## config.mk

```make
export PLATFORM = ihp-sg13g2
export DESIGN_NAME = pulse_width_meter
export DESIGN_NICKNAME = d
export VERILOG_FILES = /design/src/rtl/pulse_width_meter_pkg.sv /design/src/rtl/pulse_width_meter_edge_det.sv /design/src/rtl/pulse_width_meter.sv
export SDC_FILE = /design/constraint.sdc
export NUM_CORES = 1
export LEC_CHECK = 0
export BUFFER_PORTS_ARGS = -buffer_cell sg13g2_buf_2
export CAP_MARGIN = 10
export CORE_AREA = 25 25 88 91
export CTS_CLUSTER_SIZE = 4
export DETAILED_ROUTE_END_ITERATION = 6
export DIE_AREA = 0 0 113 116
export GPL_ROUTABILITY_DRIVEN = 1
export GPL_TIMING_DRIVEN = 0
export PLACE_DENSITY = 0.83
export SYNTH_ARGS = -nofsm -noshare
export SYNTH_HDL_FRONTEND = slang
export SYNTH_HIERARCHICAL = 1
export SYNTH_SLANG_ARGS = --single-unit
```

## constraint.sdc

```tcl
create_clock -name clk -period 1.01 [get_ports clk]
set_input_delay 0.1515 -clock clk [delete_from_list [all_inputs] [get_ports clk]]
set_output_delay 0.1515 -clock clk [all_outputs]
set_load 0.05 [all_outputs]
```

## src/rtl/pulse_width_meter_pkg.sv

```systemverilog
// Shared types and constants for the pulse width meter.
package pulse_width_meter_pkg;

  typedef enum logic {
    ST_IDLE = 1'b0,
    ST_HIGH = 1'b1
  } state_t;

  localparam int unsigned CNT_W_DEF = 8;

  // Largest value representable in a w-bit unsigned counter.
  function automatic logic [31:0] sat_max(input int unsigned w);
    return (w >= 32) ? 32'hFFFF_FFFF : ((32'd1 << w) - 32'd1);
  endfunction

endpackage

```

## src/rtl/pulse_width_meter_edge_det.sv

```systemverilog
// Edge detector on enabled samples; d_prev resets high so a line that is
// already high at reset release does not look like a rising edge.
module edge_det (
  input  logic clk,
  input  logic res,
  input  logic en,
  input  logic d,
  output logic rise,
  output logic fall,
  output logic rise_o,
  output logic fall_o
);

  logic d_prev;

  assign rise = en & d & ~d_prev;
  assign fall = en & ~d & d_prev;

  // Track the last enabled sample and register the edge strobes.
  always_ff @(posedge clk or posedge res) begin
    if (res) begin
      d_prev <= 1'b1;
      rise_o <= 1'b0;
      fall_o <= 1'b0;
    end else begin
      if (en) d_prev <= d;
      rise_o <= rise;
      fall_o <= fall;
    end
  end

endmodule

```

## src/rtl/pulse_width_meter.sv

```systemverilog
// Measures high-pulse widths of d in enabled samples and presents each
// completed width through a one-entry valid/ready result register.
//
// state   | meaning
// IDLE    | waiting for a rising edge on an enabled sample
// HIGH    | inside a pulse, counting enabled samples with d=1
module pulse_width_meter
  import pulse_width_meter_pkg::*;
#(
  parameter int unsigned CNT_W = CNT_W_DEF
) (
  input  logic             clk,
  input  logic             res,
  input  logic             en,
  input  logic             d,
  input  logic             ready_i,
  output logic             valid_o,
  output logic [CNT_W-1:0] width_o,
  output logic             ovf_o,
  output logic             drop_o,
  output logic             rise_o,
  output logic             fall_o
);

  localparam logic [CNT_W-1:0] CNT_MAX = CNT_W'(sat_max(CNT_W));
  localparam logic [CNT_W-1:0] CNT_ONE = CNT_W'(1);

  logic             rise;
  logic             fall;
  state_t           state;
  state_t           state_nxt;
  logic [CNT_W-1:0] cnt;
  logic [CNT_W-1:0] cnt_nxt;
  logic             ovf;
  logic             ovf_nxt;
  logic             complete;
  logic             accept;

  edge_det u_edge_det (
    .clk    (clk),
    .res    (res),
    .en     (en),
    .d      (d),
    .rise   (rise),
    .fall   (fall),
    .rise_o (rise_o),
    .fall_o (fall_o)
  );

  // Measurement state register.
  always_ff @(posedge clk or posedge res) begin
    if (res) begin
      state <= ST_IDLE;
      cnt   <= '0;
      ovf   <= 1'b0;
    end else begin
      state <= state_nxt;
      cnt   <= cnt_nxt;
      ovf   <= ovf_nxt;
    end
  end

  // Next-state logic: start on rise, count enabled highs, finish on fall.
  always_comb begin
    state_nxt = state;
    cnt_nxt   = cnt;
    ovf_nxt   = ovf;
    complete  = 1'b0;
    case (state)
      ST_IDLE: begin
        if (rise) begin
          state_nxt = ST_HIGH;
          cnt_nxt   = CNT_ONE;
          ovf_nxt   = 1'b0;
        end
      end
      ST_HIGH: begin
        if (en & d) begin
          if (cnt == CNT_MAX) ovf_nxt = 1'b1;
          else                cnt_nxt = cnt + CNT_ONE;
        end else if (fall) begin
          complete  = 1'b1;
          state_nxt = ST_IDLE;
        end
      end
      default: state_nxt = ST_IDLE;
    endcase
  end

  // The register can take a new result when empty or being drained now.
  assign accept = ~valid_o | ready_i;

  // Result register with handshake and sticky drop flag.
  always_ff @(posedge clk or posedge res) begin
    if (res) begin
      valid_o <= 1'b0;
      width_o <= '0;
      ovf_o   <= 1'b0;
      drop_o  <= 1'b0;
    end else begin
      if (complete) begin
        if (accept) begin
          valid_o <= 1'b1;
          width_o <= cnt;
          ovf_o   <= ovf;
        end else begin
          drop_o  <= 1'b1;
        end
      end else if (valid_o & ready_i) begin
        valid_o <= 1'b0;
      end
    end
  end

endmodule

```

==> results of run 1 <==
==> Yosys cell counts, drive strengths merged <==
cell type	number	share of area [%]
a22oi	1	0.59
and2	1	0.49
nand2b	1	0.49
o21ai	1	0.49
or3	1	0.69
buf	1	0.49
nand3	2	0.98
nand4	1	0.59
a21o	1	0.69
mux2	14	14
and3	3	2.1
nor2b	2	0.98
nor3	5	2.8
dfrbpq	24	63
nor4	2	1.2
a21oi	5	2.4
nor2	7	2.7
nand2	5	2.0
inv	10	2.9
==> cell families after synthesis <==
group	share of synthesized area [%]
muxes	13.9
AOI/OAI and AO/OA	4.21
DFF	63.5
buffers and inverters	3.43
and+or+nand+nor	15.0
==> repair_timing <==
| action | in CTS | in global routing |
|---|---|---|
| hold buffers | 0 | 0 |
| setup buffers | 4 | 4 |
| resized for setup | 5 | 10 |
| pin swaps | 1 | 5 |
| setup endpoints to repair | 10 | 17 |
==> registers in the layout, summed over array words and instances, names as in the netlist <==
| name | count |
|---|---|
| state | 1 |
| valid_o | 1 |
| ovf_o | 1 |
| u_edge_det/rise_o | 1 |
| u_edge_det/fall_o | 1 |
| u_edge_det/d_prev | 1 |
| drop_o | 1 |
| cnt | 8 |
| width_o | 8 |
| ovf | 1 |
==> final timing paths <==
path                              startpoint                 to  cells after the start
max                        u_edge_det/d_prev         width_o[5]                      6
min                                       en  u_edge_det/d_prev                      2
max reg2reg                u_edge_det/d_prev         width_o[5]                      6
min reg2reg                              ovf                ovf                      2
max in group asynchronous                res         width_o[3]                      4
min in group asynchronous                res  u_edge_det/d_prev                      2
==> routing by layer <==
layer   track usage, %  vias to the layer above  wire length (µm)
Metal5               0                        -                 9
Metal4               0                        2                57
Metal3            4.98                       17              1240
Metal2            9.46                      331              1760
Metal1               -                      386                 -
==> placed cells by master (no fill, tap or decap), types with 2 or more instances in the layout <==
cell,n
and3_1,3
dfrbpq_1,18
nor4_2,2
nor2_1,7
nand3_1,2
nand2_1,4
nor3_2,3
mux2_1,12
nor3_1,2
buf_2,24
inv_1,10
a21oi_1,5
buf_1,9
dfrbpq_2,6
mux2_2,2
==> area by class of cell <==
type	count	area [µm²]
multi-input cells	52	657
plain buffers	1	9.07
fillers	212	1790
flip-flops and latches	24	1190
clock buffers	5	45.4
inverters	10	54.4
repair buffers	29	267
==> through the flow <==
stage	std cells	util [%]	power, W	area (µm²)
6_report	121	55.3	0.00249	2220
5_1_grt	121	55.3	0.00258	2220
4_1_cts	118	53.5	0.00247	2150
3_5_place_dp	109	51.0	0.00219	2040
3_3_place_gp	104	50.0	0.00216	2010
2_1_floorplan	87	-	0.00202	1850
==> report_power, final <==
part           total, W  internal [W]  switching, W
Clock          0.000275     0.0000989      0.000176
Combinational  0.000534      0.000199      0.000335
Sequential      0.00168       0.00157      0.000102
==> flow_summary.yaml, run 1 <==
run_status:
  outcome: "finished, final reports clean"
layout:
  nets: 128
  area_growth_pct: 19.8
  drive_gt1_share_pct: 33.9
  antenna_cells: 0
synthesis:
  syn_area_per_cell_um2: 21.3
  ys_seq_elements: 24
  synth_cell_types: 21
  ys_warn_count: 4
  synth_nets: 92
  syn_area_mm2: 0.00185
  synth_seq_area_share_pct: 63.5
  syn-instance-count: 87
floorplan:
  die_h_um: 116
  rows: 17
  taps: 0
  die_w_um: 113
  start_util_pct: 46.2
  core_mm2: 0.00401
  dieArea_mm2: 0.0131
  ios: 18
sta:
  slew_headroom_pct: 91.0
  rsz0062_at_grt: "yes"
  finalSetupViolations: 0
  period_needed_ns: 0.991
  clock_skew_ns: 0.00420
  worst_pin_slew_ns: 0.226
  report.final.hold_viol_count: 0
  drv_fanout: 0
  fmax_ghz: 1.01
  whs_ns: 0.133
  finalSetupTns_ns: 0
  slew_viol_final: 0
  layout_setup_ws_ns: 0.0189
  period_share_pct: 98.1
drt:
  drtIter0Drc: 60
  drtAntennaViolNets: 0
  drt_first_pass_iters: 4
  vias: 736
  remaining_drc_errors: 0
  wl_per_cell_um: 25.4
  viasPerCell: 6.08
  routed_wl_um: 3070
grt:
  grt_overflow: 0
  grt_usage_pct: 3.50
  grt_pass1_vias: 730
  grt_max_degree: 9
  antenna_found_initial: 0
  grt_pass1_wl_um: 4800
run:
  drv_cap: 0
clock_network:
  clk_path_buf_depth: 2
  cts_made_buffers: 5
  worstSkewPairLatency_ns: 0.19
  root_buffer: "buf_2"
  clk_pin_slew_ns: 0.06
  htreeDepth: 2
  cts.sinks: 24
  cts_tree: "built"
worst_setup_path:
  crit_path_end_kind: "register"
  rrSetupSlack_ns: 0.02
  critical_path_class: "register to register"
  cp-start-kind: "register"
  cp.arrival_ns: 1.07
  crit_path_max_incr_delay_ns: 0.20
  crit_path_max_fanout: 8
  worst-path-buf-inv: 2
  cpMaxStageDelayCell: "dfrbpq_2"
  path_delay_family: "simple AND/OR/NAND/NOR gates"
  path_cells: "nor3_2, nand3_1, nor2_1, buf_2, buf_8, mux2_2"
  cp.required_ns: 1.09
power_and_ir_drop:
  vdd_drop_max_uv: 4970
  power_per_cell_area_mw_per_mm2: 1120
  power.leakage_nw: 125
placed_design:
  gp_congestion: 0.487
  pre_cts_ws_ns: -0.286
  port_buffers: 17
  hpwlAfterDp_um: 2320
hold_path:
  min_path_type: "primary input to register"
Power figures use the tool's default switching activity.
==> run 2, diff against run 1 <==
--- a/config.mk
+++ b/config.mk
@@ -13,7 +13,8 @@
 export DIE_AREA = 0 0 113 116
 export GPL_ROUTABILITY_DRIVEN = 1
 export GPL_TIMING_DRIVEN = 0
-export PLACE_DENSITY = 0.83
+export PLACE_DENSITY = 0.8
+export SKIP_LAST_GASP = 1
 export SYNTH_ARGS = -nofsm -noshare
 export SYNTH_HDL_FRONTEND = slang
 export SYNTH_HIERARCHICAL = 1
==> constraint.sdc (replaced) <==
create_clock -name clk -period 1.2 [get_ports clk]
set_input_delay 0.18 -clock clk [delete_from_list [all_inputs] [get_ports clk]]
set_output_delay 0.18 -clock clk [all_outputs]
set_load 0.05 [all_outputs]
==> flow_summary.yaml, run 2 (same netlist as run 1, synthesis figures left out) <==
run_status:
  outcome: "finished, final reports clean"
sta:
  clock_skew_ns: 0.00267
  layout_setup_ws_ns: 0.0832
  period_needed_ns: 1.12
  finalSetupTns_ns: 0
  period_share_pct: 93.1
  drv_fanout: 0
  finalSetupViolations: 0
  report.final.hold_viol_count: 0
  fmax_ghz: 0.895
  worst_pin_slew_ns: 0.323
  slew_headroom_pct: 87.1
  slew_viol_final: 0
floorplan:
  rows: 17
  core_mm2: 0.00401
  taps: 0
  ios: 18
  start_util_pct: 46.2
  dieArea_mm2: 0.0131
  die_w_um: 113
  die_h_um: 116
hold_path:
  hold_depth: 2
  min_path_type: "primary input to register"
worst_setup_path:
  crit_path_end_kind: "register"
  crit_path_max_incr_delay_ns: 0.22
  cp.required_ns: 1.29
  path_cells: "nor3_2, nand3_1, nor2_1, buf_2, buf_2, mux2_1"
  path_depth: 6
  r2r_cells: 6
  critical_path_class: "register to register"
  cp-start-kind: "register"
  path_common_cell: "buf_2"
  cpMaxStageDelayCell: "dfrbpq_1"
  cp.arrival_ns: 1.21
  crit_path_max_fanout: 8
  path_delay_family: "simple AND/OR/NAND/NOR gates"
  worst-path-buf-inv: 2
drt:
  viasPerCell: 5.97
  drtIter0Drc: 42
  drt_first_pass_iters: 4
  routed_wl_um: 2990
  drtAntennaViolNets: 0
  vias: 693
  metal2Wirelength_um: 1650
  wl_metal3_um: 1320
  route.metal4.wl_um: 22
  wl_per_cell_um: 25.7
  remaining_drc_errors: 0
grt:
  grt_usage_pct: 3.43
  metal4_usage_pct: 0
  grt_pass1_wl_um: 4870
  grt_busiest_layer: "Metal2"
  grt_use_metal2_pct: 8.51
  grt_pass1_vias: 728
  grt_util_metal3_pct: 5.49
  grt_max_degree: 9
  grt_overflow: 0
  antenna_found_initial: 0
layout:
  layout_common_cells: "buf_2, dfrbpq_1, mux2_1"
  area_growth_pct: 13.6
  reg_top3: "cnt: 8 flops, width_o: 8 flops"
  n_fill_cell: 232
  nets: 123
  drive_gt1_share_pct: 23.3
  final_cell_count_no_fill: 116
  antenna_cells: 0
clock_network:
  clk_path_buf_depth: 2
  cts_tree: "built"
  htreeDepth: 2
  root_buffer: "buf_2"
  cts.sinks: 24
  cts_hold_buf: 0
  cts_made_buffers: 5
  worstSkewPairLatency_ns: 0.20
  clk_pin_slew_ns: 0.06
placed_design:
  hpwlAfterDp_um: 2310
  port_buffers: 17
  pre_cts_ws_ns: -0.151
  placedCellCount: 109
  gp_congestion: 0.502
power_and_ir_drop:
  power_w: 0.00205
  power.leakage_nw: 127
  power_per_cell_area_mw_per_mm2: 975
  vdd_drop_max_uv: 5590
run:
  drv_cap: 0
[run 2: worst reg2reg max path: stages, from the launching register on]
cell and delay (ns):
dfrbpq_1 0.22, nor3_2 0.11, nand3_1 0.16, nor2_1 0.09, buf_2 0.10, buf_2 0.15, mux2_1 0.19
[run 2: metal layers]
metal / part of all wire, % / vias to the layer above
Metal1: - / 372
Metal2: 55 / 314
Metal3: 44 / 7
Metal4: 0.74 / 0
Metal5: 0 / -
[run 2: path summary, 6_finish.rpt]
check | endpoint | startpoint | slack (ns)
setup reg to reg | width_o[2] | u_edge_det/d_prev | 0.08
min in group asynchronous | u_edge_det/fall_o | res | 0.24
setup / recovery | width_o[2] | u_edge_det/d_prev | 0.08
max in group asynchronous | cnt[2] | res | 0.58
hold / removal | u_edge_det/fall_o | d | 0.15
hold reg to reg | drop_o | drop_o | 0.30
[run 2: through the flow]
step	hold WS (ns)	area [µm²]	util, %
floorplan	0.236	1850	-
global placement	0.272	2010	50.0
detailed placement	0.280	2040	51.0
CTS	0.144	2090	52.1
global route	0.129	2100	52.5
finish	0.146	2100	52.5
[run 2: cell type report]
type / count / area [µm²] / area share [%]
inverters: 10 / 54.4 / 2.59
flip-flops and latches: 24 / 1180 / 55.9
repair buffers: 24 / 207 / 9.83
multi-input cells: 52 / 613 / 29.1
plain buffers: 1 / 9.07 / 0.431
clock buffers: 5 / 45.4 / 2.16
[run 2: what timing repair did]
item / 4_1_cts / 5_1_grt
pin swaps: 0 / 1
setup buffers: 0 / 2
resized for setup: 1 / 0
hold endpoints to repair: 0 / 0
endpoints found under the setup margin: 8 / 8
[run 2: report_power, final]
part	internal (W)	switching (W)
Combinational	0.000158	0.000266
Clock	0.0000833	0.000152
Sequential	0.00131	0.0000797
==> run 3, diff against run 2 <==
--- a/config.mk
+++ b/config.mk
@@ -5,15 +5,16 @@
 export SDC_FILE = /design/constraint.sdc
 export NUM_CORES = 1
 export LEC_CHECK = 0
+export ABC_AREA = 1
 export BUFFER_PORTS_ARGS = -buffer_cell sg13g2_buf_2
 export CAP_MARGIN = 10
 export CORE_AREA = 25 25 88 91
 export CTS_CLUSTER_SIZE = 4
 export DETAILED_ROUTE_END_ITERATION = 6
 export DIE_AREA = 0 0 113 116
-export GPL_ROUTABILITY_DRIVEN = 1
+export GPL_ROUTABILITY_DRIVEN = 0
 export GPL_TIMING_DRIVEN = 0
-export PLACE_DENSITY = 0.8
+export PLACE_DENSITY = 0.83
 export SKIP_LAST_GASP = 1
 export SYNTH_ARGS = -nofsm -noshare
 export SYNTH_HDL_FRONTEND = slang
==> constraint.sdc (replaced) <==
create_clock -name clk -period 1.2 [get_ports clk]
set_input_delay 0 -clock clk [delete_from_list [all_inputs] [get_ports clk]]
set_output_delay 0 -clock clk [all_outputs]
set_load 0.05 [all_outputs]
==> flow_summary.yaml, run 3 <==
synthesis:
  syn_area_mm2: 0.00198
  synth_top_area_share_pct: 59.3
  syn_area_per_cell_um2: 17.5
  syn-instance-count: 113
  synth_simple_gate_area_share_pct: 23.7
  synth_seq_area_share_pct: 59.3
  synth_commonest_cells: "dfrbpq_1, nand2_1, inv_1"
  synth_cell_types: 22
  synth_comb_area_leader: "simple AND/OR/NAND/NOR gates"
  post-synth-top-area-cell: "dfrbpq_1"
  synth.area.top_cells: "dfrbpq_1, nand2_1, nand3_1"
  synth_nets: 118
  synthMuxAreaShare_pct: 1.83
  synth-compound-area-share_pct: 6.68
  ys_seq_elements: 24
  synth.most_common_cell: "dfrbpq_1"
  ys_warn_count: 4
  ys.flop_type: "dfrbpq_1"
  synth_xor_area_share_pct: 2.93
drt:
  routed_wl_um: 3480
  wl_metal3_um: 1370
  route.metal4.wl_um: 108
  wl_per_cell_um: 23.0
  metal2Wirelength_um: 2000
  drt_first_pass_iters: 4
  top_layer_used: "Metal4"
  vias: 887
  remaining_drc_errors: 0
  drtIter0Drc: 75
  drtAntennaViolNets: 0
  viasPerCell: 5.87
grt:
  grt_usage_pct: 3.70
  grt_pass1_vias: 853
  antenna_found_initial: 0
  grt_max_degree: 9
  grt_overflow: 0
  grt_pass1_wl_um: 5310
layout:
  mostFrequentLayoutCell: "buf_2"
  final_util_pct: 58.9
  layout_common_cells: "buf_2, nand2_1, dfrbpq_1"
  antenna_cells: 0
  area_growth_pct: 19.1
  nets: 158
  reg_top3: "cnt: 8 flops, width_o: 8 flops"
  drive_gt1_share_pct: 29.1
  final_cell_count_no_fill: 151
clock_network:
  worstSkewPairLatency_ns: 0.20
  clk_pin_slew_ns: 0.07
  root_buffer: "buf_2"
  htreeDepth: 2
  clk_path_buf_depth: 2
  cts_made_buffers: 5
  cts.sinks: 24
  cts_tree: "built"
sta:
  finalSetupTns_ns: 0
  period_needed_ns: 1.11
  fmax_ghz: 0.904
  clock_skew_ns: 0.00618
  period_share_pct: 92.2
  report.final.hold_viol_count: 0
  slew_headroom_pct: 90.9
  worst_pin_slew_ns: 0.228
  finalSetupViolations: 0
  slew_viol_final: 0
  drv_fanout: 0
floorplan:
  ios: 18
  die_h_um: 116
  core_mm2: 0.00401
  dieArea_mm2: 0.0131
  die_w_um: 113
  start_util_pct: 49.4
  rows: 17
  taps: 0
power_and_ir_drop:
  seq_power_share_pct: 64.9
  p_switching_w: 0.000566
  power.leakage_nw: 116
  p_clk_share_pct: 11.0
  vdd_drop_max_uv: 14000
  power_per_cell_area_mw_per_mm2: 896
  internal_power_w: 0.00155
  comb_power_share_pct: 24.0
  switching_share_pct: 26.8
worst_setup_path:
  crit_path_max_fanout: 8
  cp-start-kind: "register"
  critical_path_class: "register to register"
  cp.required_ns: 1.28
  cp.arrival_ns: 1.19
  crit_path_end_kind: "register"
placed_design:
  placedCellCount: 136
  port_buffers: 17
  hpwlAfterDp_um: 2510
run:
  drv_cap: 0
run_status:
  outcome: "finished, final reports clean"
hold_path:
  min_path_type: "primary input to register"
run 3: cell types whose count changed after synthesis, moves of 5 or more:
| cell | before | now |
|---|---|---|
| nand3_1 | 2 | 10 |
| o21ai_1 | 1 | 8 |
| mux2_1 | 12 | 2 |
| nor2_1 | 7 | 2 |
| nand2_1 | 5 | 21 |
| nand2_2 | 0 | 6 |
| nand4_1 | 1 | 6 |
run 3: logic make-up after synthesis:
group           Yosys count
compound gates           14
flops                    24
simple gates             53
xor+xnor                  4
mux                       2
buf+inv                  16
run 3: what timing repair did:
| action | 4_1_cts | 5_1_grt |
|---|---|---|
| pin swaps | 2 | 2 |
| endpoints found under the setup margin | 13 | 15 |
| hold buffers | 4 | 0 |
| setup buffers | 3 | 3 |
| hold endpoints to repair | 3 | 0 |
| resized for setup | 1 | 10 |
run 3: per-stage QoR:
step	worst slack (ns)	hold WS (ns)	total power (W)	area (µm²)
after floorplan	0.158	0.0880	0.00171	1980
after global placement	0.0406	0.177	0.00183	2140
after detailed placement	-0.0513	0.179	0.00186	2180
after CTS	0.00160	0.0222	0.00209	2310
after global routing	-0.0113	0.0131	0.00221	2360
final	0.0933	0.0304	0.00212	2360
run 3: worst paths after layout:
kind	startpoint	to	slack, ns	cells after the start
worst max-delay path	cnt[2]	cnt[1]	0.09	7
worst min-delay path	ready_i	valid_o	0.03	3
worst max register to register	cnt[2]	cnt[1]	0.09	7
worst min register to register	width_o[6]	width_o[6]	0.30	2
max in group asynchronous	res	cnt[7]	0.69	4
min in group asynchronous	res	u_edge_det/d_prev	0.05	2
run 3: metal layers:
layer | vias to the layer above | GRT usage, %
Metal1 | 469 | -
Metal2 | 386 | 9.85
Metal3 | 32 | 5.40
Metal4 | 0 | 0
Metal5 | - | 0
run 3: critical path, stage by stage, from the launching register on:
cell and delay (ns):
dfrbpq_2 0.23, nand3_1 0.14, nor3_2 0.13, nand4_1 0.13
buf_4 0.13, nand2_2 0.09, nand3_1 0.10, nand2_1 0.04
run 3: power groups by stage:
stage | logic, W | clock network [W] | registers, W
floorplan | 0.000200 | 0 | 0.00151
global placement | 0.000453 | 0 | 0.00137
detailed placement | 0.000474 | 0 | 0.00138
CTS | 0.000483 | 0.000244 | 0.00137
global route | 0.000548 | 0.000271 | 0.00139
finish | 0.000508 | 0.000234 | 0.00137
run 3: area by class of cell:
| cell class | count | area [µm²] |
|---|---|---|
| flip-flops and latches | 24 | 1180 |
| inverters | 14 | 87.1 |
| plain buffers | 2 | 21.8 |
| clock buffers | 5 | 45.4 |
| multi-input cells | 73 | 704 |
| fillers | 213 | 1650 |
| repair buffers | 33 | 319 |
